This design was run with modified .lib files in place of the original ASAP7 PDK's. Gate delays, capacitances and power were changed (see the excerpt below), so these are not the results of the original ASAP7. The PDK's .lef, .gds and wire RC files are unchanged.

**src/rtl/dmem_access_sequencer.sv**
```systemverilog
// dmem_access_sequencer: splits core byte/half/word accesses into aligned valid/ready bus beats
module dmem_access_sequencer #(
    parameter int ADDR_WIDTH = 32
) (
    input  logic                  clk_i,
    input  logic                  rst_ni,
    input  logic                  req_valid_i,
    input  logic                  req_write_i,
    input  logic [ADDR_WIDTH-1:0] req_addr_i,
    input  logic [1:0]            req_size_i,
    input  logic                  req_signed_i,
    input  logic [31:0]           req_wdata_i,
    output logic                  stall_o,
    output logic                  done_o,
    output logic [31:0]           rsp_rdata_o,
    output logic                  bus_valid_o,
    input  logic                  bus_ready_i,
    output logic                  bus_write_o,
    output logic [ADDR_WIDTH-1:0] bus_addr_o,
    output logic [3:0]            bus_mask_o,
    output logic [31:0]           bus_wdata_o,
    input  logic [31:0]           bus_rdata_i
);
    typedef enum logic [1:0] {IDLE, FIRST, SECOND, DONE} state_e;
    state_e                state_q, state_d;
    logic                  write_q, write_d, signed_q, signed_d;
    logic [ADDR_WIDTH-1:0] addr_q, addr_d;
    logic [1:0]            size_q, size_d, off;
    logic [31:0]           wdata_q, wdata_d, buf_lo_q, buf_lo_d, buf_hi_q, buf_hi_d, rdata_w;
    logic [3:0]            bytes;
    logic [7:0]            mask_w;
    logic [63:0]           wdata_w;
    logic                  split;
    // Byte-lane geometry of the latched access across the two candidate words
    always_comb begin
        off     = addr_q[1:0];
        bytes   = size_q == 2'b00 ? 4'b0001 : size_q == 2'b01 ? 4'b0011 : 4'b1111;
        mask_w  = {4'b0000, bytes} << off;
        split   = |mask_w[7:4];
        wdata_w = {32'h0, wdata_q} << {off, 3'b000};
        rdata_w = 32'({buf_hi_q, buf_lo_q} >> {off, 3'b000});
    end
    // Next-state and request/read-buffer update logic
    always_comb begin
        state_d  = state_q;
        write_d  = write_q;
        addr_d   = addr_q;
        size_d   = size_q;
        signed_d = signed_q;
        wdata_d  = wdata_q;
        buf_lo_d = buf_lo_q;
        buf_hi_d = buf_hi_q;
        case (state_q)
            IDLE: if (req_valid_i) begin
                write_d  = req_write_i;
                addr_d   = req_addr_i;
                size_d   = req_size_i;
                signed_d = req_signed_i;
                wdata_d  = req_wdata_i;
                state_d  = FIRST;
            end
            FIRST: if (bus_ready_i) begin
                buf_lo_d = bus_rdata_i;
                state_d  = split ? SECOND : DONE;
            end
            SECOND: if (bus_ready_i) begin
                buf_hi_d = bus_rdata_i;
                state_d  = DONE;
            end
            default: state_d = IDLE;
        endcase
    end
    // State and latched request registers; reset abandons any access in flight
    always_ff @(posedge clk_i or negedge rst_ni) begin
        if (!rst_ni) begin
            state_q  <= IDLE;
            write_q  <= 1'b0;
            addr_q   <= '0;
            size_q   <= 2'b00;
            signed_q <= 1'b0;
            wdata_q  <= 32'h0;
            buf_lo_q <= 32'h0;
            buf_hi_q <= 32'h0;
        end else begin
            state_q  <= state_d;
            write_q  <= write_d;
            addr_q   <= addr_d;
            size_q   <= size_d;
            signed_q <= signed_d;
            wdata_q  <= wdata_d;
            buf_lo_q <= buf_lo_d;
            buf_hi_q <= buf_hi_d;
        end
    end
    // Bus beat, stall and load-result outputs decoded from the current state
    always_comb begin
        bus_valid_o = state_q == FIRST || state_q == SECOND;
        bus_write_o = bus_valid_o & write_q;
        bus_addr_o  = {addr_q[ADDR_WIDTH-1:2], 2'b00} + (state_q == SECOND ? ADDR_WIDTH'(4) : '0);
        bus_mask_o  = state_q == FIRST ? mask_w[3:0] : state_q == SECOND ? mask_w[7:4] : 4'b0000;
        bus_wdata_o = state_q == FIRST ? wdata_w[31:0] : state_q == SECOND ? wdata_w[63:32] : 32'h0;
        stall_o     = rst_ni & ((state_q == IDLE & req_valid_i) | bus_valid_o);
        done_o      = state_q == DONE;
        rsp_rdata_o = (!done_o || write_q) ? 32'h0 :
                      size_q == 2'b00 ? {{24{signed_q & rdata_w[7]}}, rdata_w[7:0]} :
                      size_q == 2'b01 ? {{16{signed_q & rdata_w[15]}}, rdata_w[15:0]} : rdata_w;
    end
endmodule

```
**config.mk**
```make
export PLATFORM = asap7
export DESIGN_NAME = dmem_access_sequencer
export DESIGN_NICKNAME = d
export VERILOG_FILES = /design/src/rtl/dmem_access_sequencer.sv
export SDC_FILE = /design/constraint.sdc
export NUM_CORES = 1
export LEC_CHECK = 0
export ABC_AREA = 1
export BUFFER_PORTS_ARGS = -buffer_cell BUFx2_ASAP7_75t_R
export CAP_MARGIN = 20
export CORE_ASPECT_RATIO = 0.8
export CORE_MARGIN = 2
export CORE_UTILIZATION = 51
export CORNER = TC
export DETAILED_ROUTE_END_ITERATION = 6
export PLACE_DENSITY = 0.79
export SLEW_MARGIN = 25
export SYNTH_ARGS = -nofsm -noshare
export SYNTH_HDL_FRONTEND = slang
export SYNTH_SLANG_ARGS = --single-unit
export TC_NLDM_LIB_FILES = /design/modified/asap7sc7p5t_AO_RVT_TT_nldm_211120.lib /design/modified/asap7sc7p5t_INVBUF_RVT_TT_nldm_220122.lib /design/modified/asap7sc7p5t_OA_RVT_TT_nldm_211120.lib /design/modified/asap7sc7p5t_SIMPLE_RVT_TT_nldm_211120.lib /design/modified/asap7sc7p5t_SEQ_RVT_TT_nldm_220123.lib
```
**constraint.sdc**
```tcl
# times in ps, capacitances in fF
create_clock -name clk_i -period 270 [get_ports clk_i]
set_input_delay 40.5 -clock clk_i [delete_from_list [all_inputs] [get_ports clk_i]]
set_output_delay 40.5 -clock clk_i [all_outputs]
set_load 10 [all_outputs]
```
**asap7_excerpts/config.mk**
```make
# Some lines of asap7/config.mk
# A value set with ?= is a default, which the design's own settings replace.
export DONT_USE_CELLS          = *x1p*_ASAP7* *xp*_ASAP7*
export DONT_USE_CELLS          += SDF* ICG*
export MIN_ROUTING_LAYER       ?= M2
export MIN_CLK_ROUTING_LAYER   ?= M4
export MAX_ROUTING_LAYER       ?= M7
```
**asap7_excerpts/tech.lef**
```lef
# Some lines of asap7/lef/asap7_tech_1x_201209.lef
LAYER M2
  TYPE ROUTING ;
  DIRECTION HORIZONTAL ;
  WIDTH 0.018 ;
  PITCH 0.045 0.036 ;
END M2
LAYER M3
  TYPE ROUTING ;
  DIRECTION VERTICAL ;
  PITCH 0.036 ;
  WIDTH 0.018 ;
END M3
LAYER M4
  TYPE ROUTING ;
  DIRECTION HORIZONTAL ;
  PITCH 0.048 ;
  WIDTH 0.024 ;
END M4
LAYER M5
  TYPE ROUTING ;
  DIRECTION VERTICAL ;
  PITCH 0.048 ;
  WIDTH 0.024 ;
END M5
LAYER M6
  TYPE ROUTING ;
  DIRECTION HORIZONTAL ;
  PITCH 0.064 ;
  WIDTH 0.032 ;
END M6
LAYER M7
  TYPE ROUTING ;
  DIRECTION VERTICAL ;
  PITCH 0.064 ;
  WIDTH 0.032 ;
  TYPE ROUTING ;
  DIRECTION VERTICAL ;
END M7
# Some lines of asap7/lef/asap7sc7p5t_28_R_1x_220121a.lef
SITE asap7sc7p5t
  CLASS CORE ;
  SIZE 0.054 BY 0.270 ;
END asap7sc7p5t
```
**asap7_excerpts/setRC.tcl**
```tcl
# Some lines of asap7/setRC.tcl
# Resistance in kohm and capacitance in fF, per um of wire. Final timing uses extracted values instead.
set_layer_rc -layer M2 -resistance 4.62311E-02 -capacitance 1.84542E-01
set_layer_rc -layer M3 -resistance 3.63251E-02 -capacitance 1.53955E-01
set_layer_rc -layer M4 -resistance 2.03083E-02 -capacitance 1.89434E-01
set_layer_rc -layer M5 -resistance 1.93005E-02 -capacitance 1.71593E-01
set_layer_rc -layer M6 -resistance 1.18619E-02 -capacitance 1.76146E-01
set_layer_rc -layer M7 -resistance 1.25311E-02 -capacitance 1.47030E-01
set_wire_rc -signal -resistance 3.23151E-02 -capacitance 1.73323E-01
set_wire_rc -clock -resistance 5.13971E-02 -capacitance 1.44549E-01
```
**asap7_excerpts/modified/cells.lib**
```liberty
/* Modified .lib (not the original ASAP7 values) */
/* An excerpt, not the whole library; the values are the modified ones that the flow read. Cells:
   for some kinds of gate, the type with the most total area after synthesis of the first run. Some
   cells of the worst setup path after synthesis of the first run are included. Delay tables are
   given for some arcs of that path, cut to the rows and columns near its slews and loads. Of an
   arc's conditions, only those that set its delay on the path are kept. The other tables are
   samples, cut to their first index points. All files have the units and conditions of the first.
   Everything else is left out. */
/* /design/modified/asap7sc7p5t_AO_RVT_TT_nldm_211120.lib (modified) */
library (asap7sc7p5t_AO_RVT_TT_nldm_211120) {
  delay_model : table_lookup;
  capacitive_load_unit (1,ff);
  leakage_power_unit : "1pW";
  time_unit : "1ps";
  voltage_unit : "1V";
  nom_voltage : 0.7;
  lu_table_template (delay_template_7x7_x1) {
    variable_1 : input_net_transition;
    variable_2 : total_output_net_capacitance;
  }
  power_lut_template (power_template_7x7_x1) {
    variable_1 : input_transition_time;
    variable_2 : total_output_net_capacitance;
  }
  cell (AO21x1_ASAP7_75t_R) {
    area : 0.08748;
    leakage_power () {
      value : 111.626;
    }
    pin (Y) {
      direction : output;
      function : "(A1 * A2) + (B)";
      internal_power () {
        related_pin : "B";
        when : "(!A1 * !A2)";
        rise_power (power_template_7x7_x1) {
          index_1 ("5, 10");
          index_2 ("0.72, 1.44, 2.88");
          values ( \
            "0.093997, 0.0977672, 0.100854", \
            "0.0901282, 0.0936854, 0.0968855" \
          );
        }
      }
    }
    pin (A1) {
      direction : input;
      capacitance : 0.544905;
      rise_capacitance : 0.544905;
      fall_capacitance : 0.536529;
    }
    pin (A2) {
      direction : input;
      capacitance : 0.55862;
      rise_capacitance : 0.55862;
      fall_capacitance : 0.558218;
    }
    pin (B) {
      direction : input;
      capacitance : 0.559322;
      rise_capacitance : 0.55322;
      fall_capacitance : 0.559322;
    }
  }
  cell (AOI21x1_ASAP7_75t_R) {
    area : 0.11664;
    pin (Y) {
      direction : output;
      function : "(!A1 * !B) + (!A2 * !B)";
      timing () {
        related_pin : "B";
        timing_sense : negative_unate;
        timing_type : combinational;
        when : "(A1 * !A2)";
        cell_rise (delay_template_7x7_x1) {
          index_1 ("20, 40, 80");
          index_2 ("5.76, 11.52, 23.04");
          values ( \
            "33.0797, 54.3516, 96.5589", \
            "39.4302, 60.561, 102.8", \
            "51.4391, 73.6515, 115.326" \
          );
        }
      }
    }
    pin (A1) {
      direction : input;
      capacitance : 1.09027;
      rise_capacitance : 1.07685;
      fall_capacitance : 1.09027;
    }
    pin (A2) {
      direction : input;
      capacitance : 0.944023;
      rise_capacitance : 0.944023;
      fall_capacitance : 0.943216;
    }
    pin (B) {
      direction : input;
      capacitance : 1.11168;
      rise_capacitance : 1.11168;
      fall_capacitance : 1.10975;
    }
  }
}
/* /design/modified/asap7sc7p5t_INVBUF_RVT_TT_nldm_220122.lib (modified) */
library (asap7sc7p5t_INVBUF_RVT_TT_nldm_211120) {
  lu_table_template (delay_template_7x7_x1) {
    variable_1 : input_net_transition;
    variable_2 : total_output_net_capacitance;
  }
  cell (BUFx2_ASAP7_75t_R) {
    area : 0.0729;
    leakage_power () {
      value : 160.983;
    }
    pin (Y) {
      direction : output;
      function : "A";
      timing () {
        related_pin : "A";
        timing_sense : positive_unate;
        timing_type : combinational;
        cell_fall (delay_template_7x7_x1) {
          index_1 ("20, 40, 80");
          index_2 ("5.76, 11.52");
          values ( \
            "28.4938, 37.1986", \
            "34.4481, 43.0968", \
            "42.8097, 51.5518" \
          );
        }
      }
    }
    pin (A) {
      direction : input;
      capacitance : 0.491537;
      rise_capacitance : 0.491537;
      fall_capacitance : 0.491492;
    }
  }
  cell (INVx1_ASAP7_75t_R) {
    area : 0.04374;
    leakage_power () {
      value : 49.1124;
    }
    pin (Y) {
      direction : output;
      function : "!A";
      timing () {
        related_pin : "A";
        timing_sense : negative_unate;
        timing_type : combinational;
        cell_rise (delay_template_7x7_x1) {
          index_1 ("5, 10");
          index_2 ("0.72, 1.44");
          values ( \
            "6.42365, 9.15236", \
            "8.0904, 10.8028" \
          );
        }
      }
    }
    pin (A) {
      direction : input;
      capacitance : 0.570334;
      rise_capacitance : 0.570334;
      fall_capacitance : 0.570075;
    }
  }
}
/* /design/modified/asap7sc7p5t_OA_RVT_TT_nldm_211120.lib (modified) */
library (asap7sc7p5t_OA_RVT_TT_nldm_211120) {
  lu_table_template (delay_template_7x7_x1) {
    variable_1 : input_net_transition;
    variable_2 : total_output_net_capacitance;
  }
  cell (OAI21x1_ASAP7_75t_R) {
    area : 0.11664;
    leakage_power () {
      value : 93.857;
    }
    pin (Y) {
      direction : output;
      function : "(!A1 * !A2) + (!B)";
      timing () {
        related_pin : "A1";
        timing_sense : negative_unate;
        timing_type : combinational;
        cell_rise (delay_template_7x7_x1) {
          index_1 ("5, 10");
          index_2 ("0.72, 1.44");
          values ( \
            "12.5012, 15.9495", \
            "14.3368, 17.8197" \
          );
        }
      }
    }
    pin (A1) {
      direction : input;
      capacitance : 0.967788;
      rise_capacitance : 0.967788;
      fall_capacitance : 0.954434;
    }
    pin (A2) {
      direction : input;
      capacitance : 0.828672;
      rise_capacitance : 0.828672;
      fall_capacitance : 0.828607;
    }
    pin (B) {
      direction : input;
      capacitance : 1.0881;
      rise_capacitance : 1.08624;
      fall_capacitance : 1.0881;
    }
  }
}
/* /design/modified/asap7sc7p5t_SIMPLE_RVT_TT_nldm_211120.lib (modified) */
library (asap7sc7p5t_SIMPLE_RVT_TT_nldm_211120) {
  lu_table_template (delay_template_7x7_x1) {
    variable_1 : input_net_transition;
    variable_2 : total_output_net_capacitance;
  }
  power_lut_template (power_template_7x7_x1) {
    variable_1 : input_transition_time;
    variable_2 : total_output_net_capacitance;
  }
  cell (AND3x1_ASAP7_75t_R) {
    area : 0.08748;
    leakage_power () {
      value : 74.5624;
    }
    pin (Y) {
      direction : output;
      function : "(A * B * C)";
      timing () {
        related_pin : "A";
        timing_sense : positive_unate;
        timing_type : combinational;
        cell_rise (delay_template_7x7_x1) {
          index_1 ("5, 10, 20");
          index_2 ("0.72, 1.44, 2.88");
          values ( \
            "21.2461, 24.915, 31.1896", \
            "22.503, 26.2178, 32.4203", \
            "25.2831, 28.8912, 35.1547" \
          );
        }
      }
    }
    pin (A) {
      direction : input;
      capacitance : 0.672321;
      rise_capacitance : 0.671576;
      fall_capacitance : 0.672321;
    }
    pin (B) {
      direction : input;
      capacitance : 0.630437;
      rise_capacitance : 0.630437;
      fall_capacitance : 0.616855;
    }
    pin (C) {
      direction : input;
      capacitance : 0.629611;
      rise_capacitance : 0.629611;
      fall_capacitance : 0.614776;
    }
  }
  cell (NAND2x1_ASAP7_75t_R) {
    area : 0.08748;
    leakage_power () {
      value : 122.256;
    }
    pin (Y) {
      direction : output;
      function : "(!A) + (!B)";
      timing () {
        related_pin : "B";
        timing_sense : negative_unate;
        timing_type : combinational;
        cell_fall (delay_template_7x7_x1) {
          index_1 ("80, 160, 320");
          index_2 ("2.88, 5.76, 11.52");
          values ( \
            "24.3165, 34.8714, 50.8746", \
            "31.1568, 45.6095, 66.7919", \
            "38.6008, 58.4947, 87.966" \
          );
        }
      }
    }
    pin (A) {
      direction : input;
      capacitance : 0.960478;
      rise_capacitance : 0.960478;
      fall_capacitance : 0.925352;
    }
    pin (B) {
      direction : input;
      capacitance : 0.960621;
      rise_capacitance : 0.959178;
      fall_capacitance : 0.960621;
    }
  }
  cell (NOR2x1_ASAP7_75t_R) {
    area : 0.08748;
    leakage_power () {
      value : 68.9328;
    }
    pin (Y) {
      direction : output;
      function : "(!A * !B)";
      timing () {
        related_pin : "A";
        timing_sense : negative_unate;
        timing_type : combinational;
        cell_rise (delay_template_7x7_x1) {
          index_1 ("10, 20");
          index_2 ("5.76, 11.52");
          values ( \
            "30.5519, 52.7381", \
            "33.3511, 55.5809" \
          );
        }
      }
      internal_power () {
        related_pin : "B";
        rise_power (power_template_7x7_x1) {
          index_1 ("5, 10, 20");
          index_2 ("0.72, 1.44, 2.88");
          values ( \
            "0.250889, 0.255806, 0.259339", \
            "0.242935, 0.250501, 0.2526", \
            "0.237474, 0.241505, 0.245984" \
          );
        }
      }
    }
    pin (A) {
      direction : input;
      capacitance : 0.951292;
      rise_capacitance : 0.915556;
      fall_capacitance : 0.951292;
    }
    pin (B) {
      direction : input;
      capacitance : 0.966321;
      rise_capacitance : 0.966321;
      fall_capacitance : 0.963974;
    }
  }
  cell (OR3x1_ASAP7_75t_R) {
    area : 0.08748;
    leakage_power () {
      value : 69.1505;
    }
    pin (Y) {
      direction : output;
      function : "(A) + (B) + (C)";
      timing () {
        related_pin : "A";
        timing_sense : positive_unate;
        timing_type : combinational;
        cell_rise (delay_template_7x7_x1) {
          index_1 ("5, 10");
          index_2 ("0.72, 1.44, 2.88");
          values ( \
            "10.6438, 13.092, 17.7446", \
            "11.9843, 14.4279, 19.0878" \
          );
        }
      }
    }
    pin (A) {
      direction : input;
      capacitance : 0.573764;
      rise_capacitance : 0.573764;
      fall_capacitance : 0.57173;
    }
    pin (B) {
      direction : input;
      capacitance : 0.53647;
      rise_capacitance : 0.525491;
      fall_capacitance : 0.53647;
    }
    pin (C) {
      direction : input;
      capacitance : 0.536748;
      rise_capacitance : 0.524744;
      fall_capacitance : 0.536748;
    }
  }
  cell (TIEHIx1_ASAP7_75t_R) {
    area : 0.04374;
    leakage_power () {
      value : 0.73654;
    }
    pin (H) {
      direction : output;
      function : "1";
    }
  }
  cell (XNOR2x2_ASAP7_75t_R) {
    area : 0.16038;
    leakage_power () {
      value : 224.71;
    }
    pin (Y) {
      direction : output;
      function : "(A * B) + (!A * !B)";
      timing () {
        related_pin : "A";
        timing_sense : positive_unate;
        timing_type : combinational;
        when : "B";
        cell_rise (delay_template_7x7_x1) {
          index_1 ("5, 10, 20");
          index_2 ("1.44, 2.88, 5.76");
          values ( \
            "18.9925, 22.1977, 27.7022", \
            "19.9939, 23.1987, 28.7042", \
            "21.9437, 25.1379, 30.6229" \
          );
        }
      }
    }
    pin (A) {
      direction : input;
      capacitance : 0.768397;
      rise_capacitance : 0.76503;
      fall_capacitance : 0.768397;
    }
    pin (B) {
      direction : input;
      capacitance : 0.742875;
      rise_capacitance : 0.742875;
      fall_capacitance : 0.660258;
    }
  }
}
/* /design/modified/asap7sc7p5t_SEQ_RVT_TT_nldm_220123.lib (modified) */
library (asap7sc7p5t_SEQ_RVT_TT_nldm_220123) {
  lu_table_template (delay_template_7x7) {
    variable_1 : input_net_transition;
    variable_2 : total_output_net_capacitance;
  }
  power_lut_template (passive_power_template_7x1) {
    variable_1 : input_transition_time;
  }
  cell (DFFASRHQNx1_ASAP7_75t_R) {
    area : 0.37908;
    leakage_power () {
      value : 207.76;
    }
    pin (QN) {
      direction : output;
      function : "IQN";
      timing () {
        related_pin : "CLK";
        timing_sense : non_unate;
        timing_type : rising_edge;
        cell_fall (delay_template_7x7) {
          index_1 ("5, 10, 20");
          index_2 ("1.44, 2.88");
          values ( \
            "77.8982, 90.0696", \
            "80.2096, 92.3868", \
            "84.7106, 96.8903" \
          );
        }
      }
    }
    pin (CLK) {
      direction : input;
      capacitance : 0.393464;
      rise_capacitance : 0.393464;
      fall_capacitance : 0.391932;
      internal_power () {
        when : "(!D * !RESETN * !SETN * !QN)";
        rise_power (passive_power_template_7x1) {
          index_1 ("5, 10");
          values ( \
            "0.403191, 0.398803" \
          );
        }
      }
    }
    pin (D) {
      direction : input;
      capacitance : 0.477427;
      rise_capacitance : 0.477427;
      fall_capacitance : 0.474942;
    }
    pin (RESETN) {
      direction : input;
      capacitance : 0.628821;
      rise_capacitance : 0.628821;
      fall_capacitance : 0.626725;
    }
    pin (SETN) {
      direction : input;
      capacitance : 0.917532;
      rise_capacitance : 0.915654;
      fall_capacitance : 0.917532;
    }
    ff (IQN,IQNN) {
      clear : "!SETN";
      clocked_on : "CLK";
      next_state : "!D";
      preset : "!RESETN";
    }
  }
}
```
(results with the modified .lib)
# [The excerpt's cells in the synthesized netlist of the first run]
[synth_cells_by_type] cell="DFFASRHQNx1" n=126 total_area_um2=47.764
[synth_cells_by_type] cell="NOR2x1" n=207 total_area_um2=18.108
[synth_cells_by_type] cell="AO21x1" n=195 total_area_um2=17.059
[synth_cells_by_type] cell="NAND2x1" n=103 total_area_um2=9.010
[synth_cells_by_type] cell="AOI21x1" n=45 total_area_um2=5.249
[synth_cells_by_type] cell="OAI21x1" n=36 total_area_um2=4.199
[synth_cells_by_type] cell="AND3x1" n=37 total_area_um2=3.237
[synth_cells_by_type] cell="INVx1" n=74 total_area_um2=3.237
[synth_cells_by_type] cell="BUFx2" n=44 total_area_um2=3.208
[synth_cells_by_type] cell="OR3x1" n=28 total_area_um2=2.449
[synth_cells_by_type] cell="XNOR2x2" n=15 total_area_um2=2.406
[synth_cells_by_type] cell="TIEHIx1" n=1 total_area_um2=0.044
[synth_cells_by_type] cell="other types (24)" n=132 total_area_um2=15.571
[synth_cells_by_type] cell="all cells" n=1043 total_area_um2=131.541

# [Slew, load and delay along the worst setup path after synthesis of the first run]
# No wires, ideal clock.
[synth_launch] path_kind="register to output" launch_clock_arrival_ps=0.0
[synth_path_arcs] cell="DFFASRHQNx1" arc="CLK -> QN" edges="rise -> fall" input_transition_ps=0.0 output_load_fF=2.15 cell_delay_ps=81.6
[synth_path_arcs] cell="BUFx12f" arc="A -> Y" edges="fall -> fall" input_transition_ps=44.1 output_load_fF=8.91 cell_delay_ps=26.5
[synth_path_arcs] cell="NOR2x1" arc="A -> Y" edges="fall -> rise" input_transition_ps=10.5 output_load_fF=10.96 cell_delay_ps=50.7
[synth_path_arcs] cell="NAND2x1" arc="B -> Y" edges="rise -> fall" input_transition_ps=96.2 output_load_fF=3.69 cell_delay_ps=28.9
[synth_path_arcs] cell="BUFx2" arc="A -> Y" edges="fall -> fall" input_transition_ps=35.7 output_load_fF=11.10 cell_delay_ps=41.2
[synth_path_arcs] cell="AOI21x1" arc="B -> Y" edges="fall -> rise" input_transition_ps=36.8 output_load_fF=10.00 cell_delay_ps=54.0
[synth_path_end] arrival_time_ps=282.9 t_required_ps=229.5 slack_ps=-53.4

(results with the modified .lib)
==> results of run 1 <==
==> cell families (layout without fill, tap and decap cells) <==
family | count (synthesis) | after routing | synth area share
AO/OA/AOI/OAI | 305 | 305 | 0.228
XOR/XNOR | 30 | 30 | 0.0366
buffers and inverters | 157 | 730 | 0.0824
flip-flops | 126 | 126 | 0.363
other | 2 | 128 | 0.000665
AND/OR/NAND/NOR | 423 | 423 | 0.290
==> worst max-delay path: stages, from the launching register on <==
cell	delay, ps
DFFASRHQNx1	72
BUFx3	25
BUFx12f	19
BUFx6f	24
NAND2x1	21
OAI21x1	24
AOI21x1	17
OAI21x1	19
AOI21x1	15
BUFx6f	22
==> cell type report <==
type / instances / share of cell area
clock buffers: 24 / 0.0261
clock inverters: 8 / 0.00330
inverters: 82 / 0.0209
multi-input cells: 758 / 0.372
flip-flops and latches: 126 / 0.235
well taps: 104 / 0.0149
tie cells: 128 / 0.0276
repair buffers: 612 / 0.298
repair inverters: 4 / 0.00179
==> Yosys cell counts <==
| cell type | count | area (um^2) |
|---|---|---|
| OR2x2 | 19 | 1.66 |
| NOR3x1 | 1 | 0.160 |
| INVx8 | 1 | 0.146 |
| NAND2x2 | 4 | 0.583 |
| INVx2 | 3 | 0.175 |
| OAI21x1 | 36 | 4.20 |
| OR4x1 | 1 | 0.102 |
| OA211x2 | 2 | 0.233 |
| NOR2x2 | 4 | 0.583 |
| TIEHIx1 | 1 | 0.0437 |
| AOI21x1 | 45 | 5.25 |
| XNOR2x2 | 15 | 2.41 |
| BUFx2 | 44 | 3.21 |
| INVx4 | 2 | 0.175 |
| INVx1 | 74 | 3.24 |
| INVx6 | 1 | 0.117 |
| XOR2x2 | 15 | 2.41 |
| OR3x1 | 28 | 2.45 |
| AND2x4 | 2 | 0.292 |
| NAND2x1 | 103 | 9.01 |
| BUFx12f | 3 | 0.787 |
| BUFx6f | 7 | 1.02 |
| BUFx4f | 2 | 0.233 |
| OA21x2 | 8 | 0.816 |
| TIELOx1 | 1 | 0.0437 |
| AO32x1 | 9 | 1.05 |
| AO22x1 | 9 | 1.18 |
| AND2x2 | 11 | 0.962 |
| AO21x1 | 195 | 17.1 |
| NAND3x1 | 6 | 0.962 |
| NOR2x1 | 207 | 18.1 |
| BUFx3 | 19 | 1.66 |
| AOI22x1 | 1 | 0.146 |
| AND3x1 | 37 | 3.24 |
| INVx3 | 1 | 0.0729 |
| DFFASRHQNx1 | 126 | 47.8 |
==> sequential cells by signal, summed over array words and instances, names as in the netlist <==
| signal | cells |
|---|---|
| addr_q | 32 |
| buf_lo_q | 32 |
| wdata_q | 32 |
| buf_hi_q | 24 |
| size_q | 2 |
| state_q | 2 |
| signed_q | 1 |
| write_q | 1 |
==> worst max path at each step <==
stage                     cells past startpoint               to  slack [ps]
after floorplan                               5   bus_wdata_o[6]         -29
after global placement                        7  bus_wdata_o[11]         -30
after detailed placement                      9  rsp_rdata_o[20]         -36
after CTS                                    10  rsp_rdata_o[20]         -99
after global routing                          9  rsp_rdata_o[19]        -118
final                                         9  rsp_rdata_o[19]        -110
==> metrics by stage <==
stage	hold WS, ps	area [um^2]
finish	3.75	203
floorplan	12.1	139
detailed placement	26.1	165
global route	1.04	203
global placement	26.1	165
CTS	0.463	200
==> where the power goes <==
| group | internal, mW | switching (mW) | leakage [nW] |
|---|---|---|---|
| clock network | 0.621 | 0.233 | 10.2 |
| registers | 1.40 | 0.201 | 15.4 |
| logic | 2.54 | 2.29 | 165 |
==> routing by layer <==
layer,track usage,up-vias,share of wire
M1,-,4632,-
M2,0.280,6952,0.32
M3,0.260,1178,0.50
M4,0.0437,167,0.15
M5,0.0319,4,0.037
M6,0,2,0.00045
M7,0,-,0.00045
==> timing repair <==
item,CTS,global route
resized for setup,368,50
setup endpoints to repair,135,161
hold endpoints to repair,120,3
setup buffers,37,23
gates cloned,10,3
hold buffers,185,2
pin swaps,45,63
==> reports/metrics.yaml, run 1 <==
status: "finished with violations"
violations: "setup timing"
reg2reg_to: "buf_hi_q[14]"
crit_fanout: 19
clockBufferDepth: 2
gr-total-overflow: 0
track_usage: 0.127
drt_iter0_drc: 244
route.m4.wl_um: 665
period_minus_slack_ps: 380
p_leak_nw: 191
dpl.hpwl_um: 2850
worstHoldEndpoint: "buf_lo_q[14]"
r2r_setup_slack_ps: -18
dpl_worst_slack_ps: -36.3
crit_type: "flop to output pin"
wl_um: 4440
required_ps: 230
seq_area_um2: 47.8
gp_congestion: 0.575
final.period_utilization: 1.41
layout_commonest_cell: "BUFx2"
rows: 52
multi_input_area_um2: 75.6
rsz0062_at_grt: "yes"
die_area_um2: 403
ir_drop_mv: 11.8
cts_num_sinks: 126
layout-drive-gt1-share: 0.460
final_antenna_net_count: 0
core_area_um2: 251
drv_slew: 0
drc: 0
synth-seq-cells: 126
dr_total_vias: 12900
finClkSkew_ps: 4.13
antennaDiodeCount: 0
fin_ws_ps: -110
firstDrtPassIters: 4
wirelength_m2_um: 1400
grt_max_degree: 126
die_w_um: 22.0
tns_ps: -9684
final_cell_mix: "292 x BUFx2, 191 x AO21x1, 189 x NOR2x1"
wl_per_cell_um: 2.41
dieHeight_um: 18.4
r2r_cells: 9
total_power_mw: 7.28
dr_wl_m3_um: 2210
min_path_cells: 4
start_kind: "flop"
fillCellCount: 1025
path_clk_slew_ps: 13
final_nets: 1833
area_growth_pct: 54.4
final_cell_count_no_fill: 1846
worstPathArrival_ps: 339
first_global_vias: 11800
grt_pass1_wl_um: 6520
numCtsBuffers: 17
syn_inst: 1043
tightestPinTransition_ps: 171
power_density_mw_per_mm2: 35900
h-tree-depth: 4
endpoint_kind: "output pin"
cp-startpoint: "addr_q[0]"
synth.avg_cell_area_um2: 0.126
ios: 208
dp_cells: 1565
yosysUniqueCellTypes: 36
initial_core_util: 0.524
timing.rr.start: "state_q[1]"
setup_viol: 152
hold_viol: 0
yosys_warnings: 1
clockRootBuffer: "BUFx4"
hold_path_class: "input pin to flop"
maxCapViolCount: 0
vias_per_cell: 7.01
relSlewSlack: 0.466
yosysSeqAreaShare: 0.363
fmax_mhz: 2630
portBuffers: 205
cts_tree: "done"
fin_util: 0.809
clk_latency_ps: 72
hold_start: "bus_rdata_i[14]"
netlist_area_um2: 132
(Power assumes the default switching activity.)
==> run 2: changes to the inputs <==
--- a/config.mk
+++ b/config.mk
@@ -6,7 +6,7 @@
 export NUM_CORES = 1
 export LEC_CHECK = 0
 export ABC_AREA = 1
-export BUFFER_PORTS_ARGS = -buffer_cell BUFx2_ASAP7_75t_R
+export BUFFER_PORTS_ARGS = -buffer_cell BUFx3_ASAP7_75t_R
 export CAP_MARGIN = 20
 export CORE_ASPECT_RATIO = 0.8
 export CORE_MARGIN = 2
(results with the modified .lib)
==> run 2 against run 1 <==
The run still ends with setup timing unresolved. Via count is 2.4% higher. Non-clock buffer count is 19 higher. Largest cell class unchanged. Clock-buffer cell count is 1 lower. Clock skew is 0.055 ps higher. Sequential power hardly changed. Routed wire length is 9.8% higher. Worst setup slack better by 3.8 ps. Clock power is 5.7% higher. Sequential share of layout area is 1.2 points lower.
==> reports/metrics.yaml, run 2 (synthesis gave the netlist of run 1 again) <==
status: "finished with violations"
violations: "setup timing"
dr_total_vias: 13200  # +2.4%
gp_congestion: 0.597  # +3.9%
start_kind: "flop"
hold_viol: 0  # unchanged
power_density_mw_per_mm2: 36400  # +1.6%
fin_area_um2: 214  # +5.3%
placedInstanceArea_um2: 168  # +1.5%
dieHeight_um: 18.4  # unchanged
die_w_um: 22.0  # unchanged
reg2reg_to: "wdata_q[26]"
dpl.hpwl_um: 2890  # +1.5%
ir_drop_mv: 12.9  # +8.7%
endpoint: "bus_wdata_o[11]"
final_cell_count_no_fill: 1868  # +1.2%
drt_iter0_drc: 411  # +68%
total_power_mw: 7.79  # +6.9%
first_global_vias: 11700  # -1.2%
drv_slew: 0  # unchanged
core_area_um2: 251  # unchanged
cp-startpoint: "addr_q[0]"
initial_core_util: 0.524  # unchanged
area_growth_pct: 62.6
h-tree-depth: 4  # unchanged
final_antenna_net_count: 0  # unchanged
rsz0062_at_grt: "yes"
maxCapViolCount: 0  # unchanged
crit_type: "flop to output pin"
numCtsBuffers: 17  # unchanged
hold_slack_ps: 3.16  # -0.590 ps
dp_cells: 1559  # -0.38%
timing.rr.start: "state_q[1]"
antennaDiodeCount: 0  # unchanged
fin_util: 0.852  # +0.0427
hold_start: "bus_rdata_i[12]"
cts_tree: "done"
clockBufferDepth: 2  # unchanged
fin_ws_ps: -106  # +3.77 ps
firstDrtPassIters: 4  # unchanged
drc: 0  # unchanged
wl_um: 4880  # +9.8%
setup_viol: 195  # +28%
clk_latency_ps: 72  # about the same
relSlewSlack: 0.419  # -0.0476
path_clk_slew_ps: 14  # about the same
crit_fanout: 7  # -12
r2r_cells: 9  # unchanged
worstPathArrival_ps: 336  # -4 ps
tightestPinTransition_ps: 186  # +15.2 ps
final_nets: 1855  # +1.2%
layout-drive-gt1-share: 0.506  # +0.0458
grt_max_degree: 121  # -4.0%
gr-total-overflow: 0  # unchanged
finClkSkew_ps: 4.18  # +0.0549 ps
track_usage: 0.127  # about the same
grt_pass1_wl_um: 6520  # about the same
endpoint_kind: "output pin"
period_minus_slack_ps: 376  # -3.76 ps
r2r_setup_slack_ps: -30  # -12 ps
vias_per_cell: 7.09  # +1.2%
largestRegisters: "addr_q x32, buf_lo_q x32, wdata_q x32"
final.period_utilization: 1.39  # -0.0139
required_ps: 230  # about the same
layout_commonest_cell: "BUFx3"
portBuffers: 205  # unchanged
die_area_um2: 403  # unchanged
wl_per_cell_um: 2.61  # +8.5%
rows: 52  # unchanged
final_cell_mix: "248 x BUFx3, 189 x AO21x1, 189 x BUFx2"
clockRootBuffer: "BUFx4"
hold_path_class: "input pin to flop"
cts_num_sinks: 126  # unchanged
p_leak_nw: 210  # +10%
ios: 208  # unchanged
fmax_mhz: 2660  # +1.0%
[run 2: cell count changes in the layout (fill, tap and decap cells not counted), moves of 8 or more]
cell,before,now
BUFx2,292,189
BUFx3,152,248
NOR2x1,189,132
NOR2x2,22,79
BUFx6f,134,155
BUFx12f,16,29
BUFx4f,17,6
NAND2x1,92,84
NAND2x2,15,23
[run 2: cell type report]
class                      instances  area [um^2]
multi-input combinational        758         79.4
timing repair buffer             631         66.8
sequential                       126         47.8
fill                             918         37.1
tie                              128         5.60
clock buffer                      23         5.50
inverter                          82         4.11
tap                              104         3.03
clock inverter                     9        0.846
timing repair inverter             7        0.758
[run 2: worst max-delay path, stage by stage, from the launching register on]
cell         delay, ps
DFFASRHQNx1         82
BUFx6f              29
BUFx6f              20
BUFx12f             15
BUFx6f              14
NOR2x1               9
AO21x1              28
AO32x2              39
BUFx6f              21
[run 2: power by group]
part / total, mW / switching (mW) / internal, mW
sequential: 1.62 / 0.222 / 1.40
clock: 0.903 / 0.244 / 0.659
combinational: 5.26 / 2.45 / 2.81
[run 2: metrics by stage]
step	setup TNS (ps)	worst slack, ps
CTS	-10018	-101
floorplan	-918	-29.2
global placement	-1244	-26.4
detailed placement	-1473	-33.1
finish	-11384	-106
global route	-12964	-116
[run 2: worst min-delay path by stage]
| stage | cells past startpoint | endpoint | slack, ps |
|---|---|---|---|
| floorplan | 0 | addr_q[0] | 12 |
| global placement | 1 | buf_hi_q[21] | 28 |
| detailed placement | 1 | buf_hi_q[13] | 28 |
| CTS | 4 | buf_lo_q[14] | 0.2 |
| global route | 4 | buf_lo_q[12] | 0.3 |
| finish | 4 | buf_lo_q[12] | 3 |
[run 2: metal layers]
layer	vias up	part of all wire	wire [um]	GRT usage
M1	4675	-	-	-
M2	7027	0.30	1480	0.276
M3	1345	0.51	2490	0.261
M4	194	0.14	700	0.0453
M5	0	0.043	212	0.0343
M6	0	0	0	0
M7	-	0	0	0
[run 2: repair_timing]
item,in CTS,in global routing
gates cloned,10,20
pin swaps,75,65
setup endpoints to repair,103,218
setup buffers,37,32
resized for setup,284,162
hold buffers,186,2
endpoints found under the hold margin,122,3
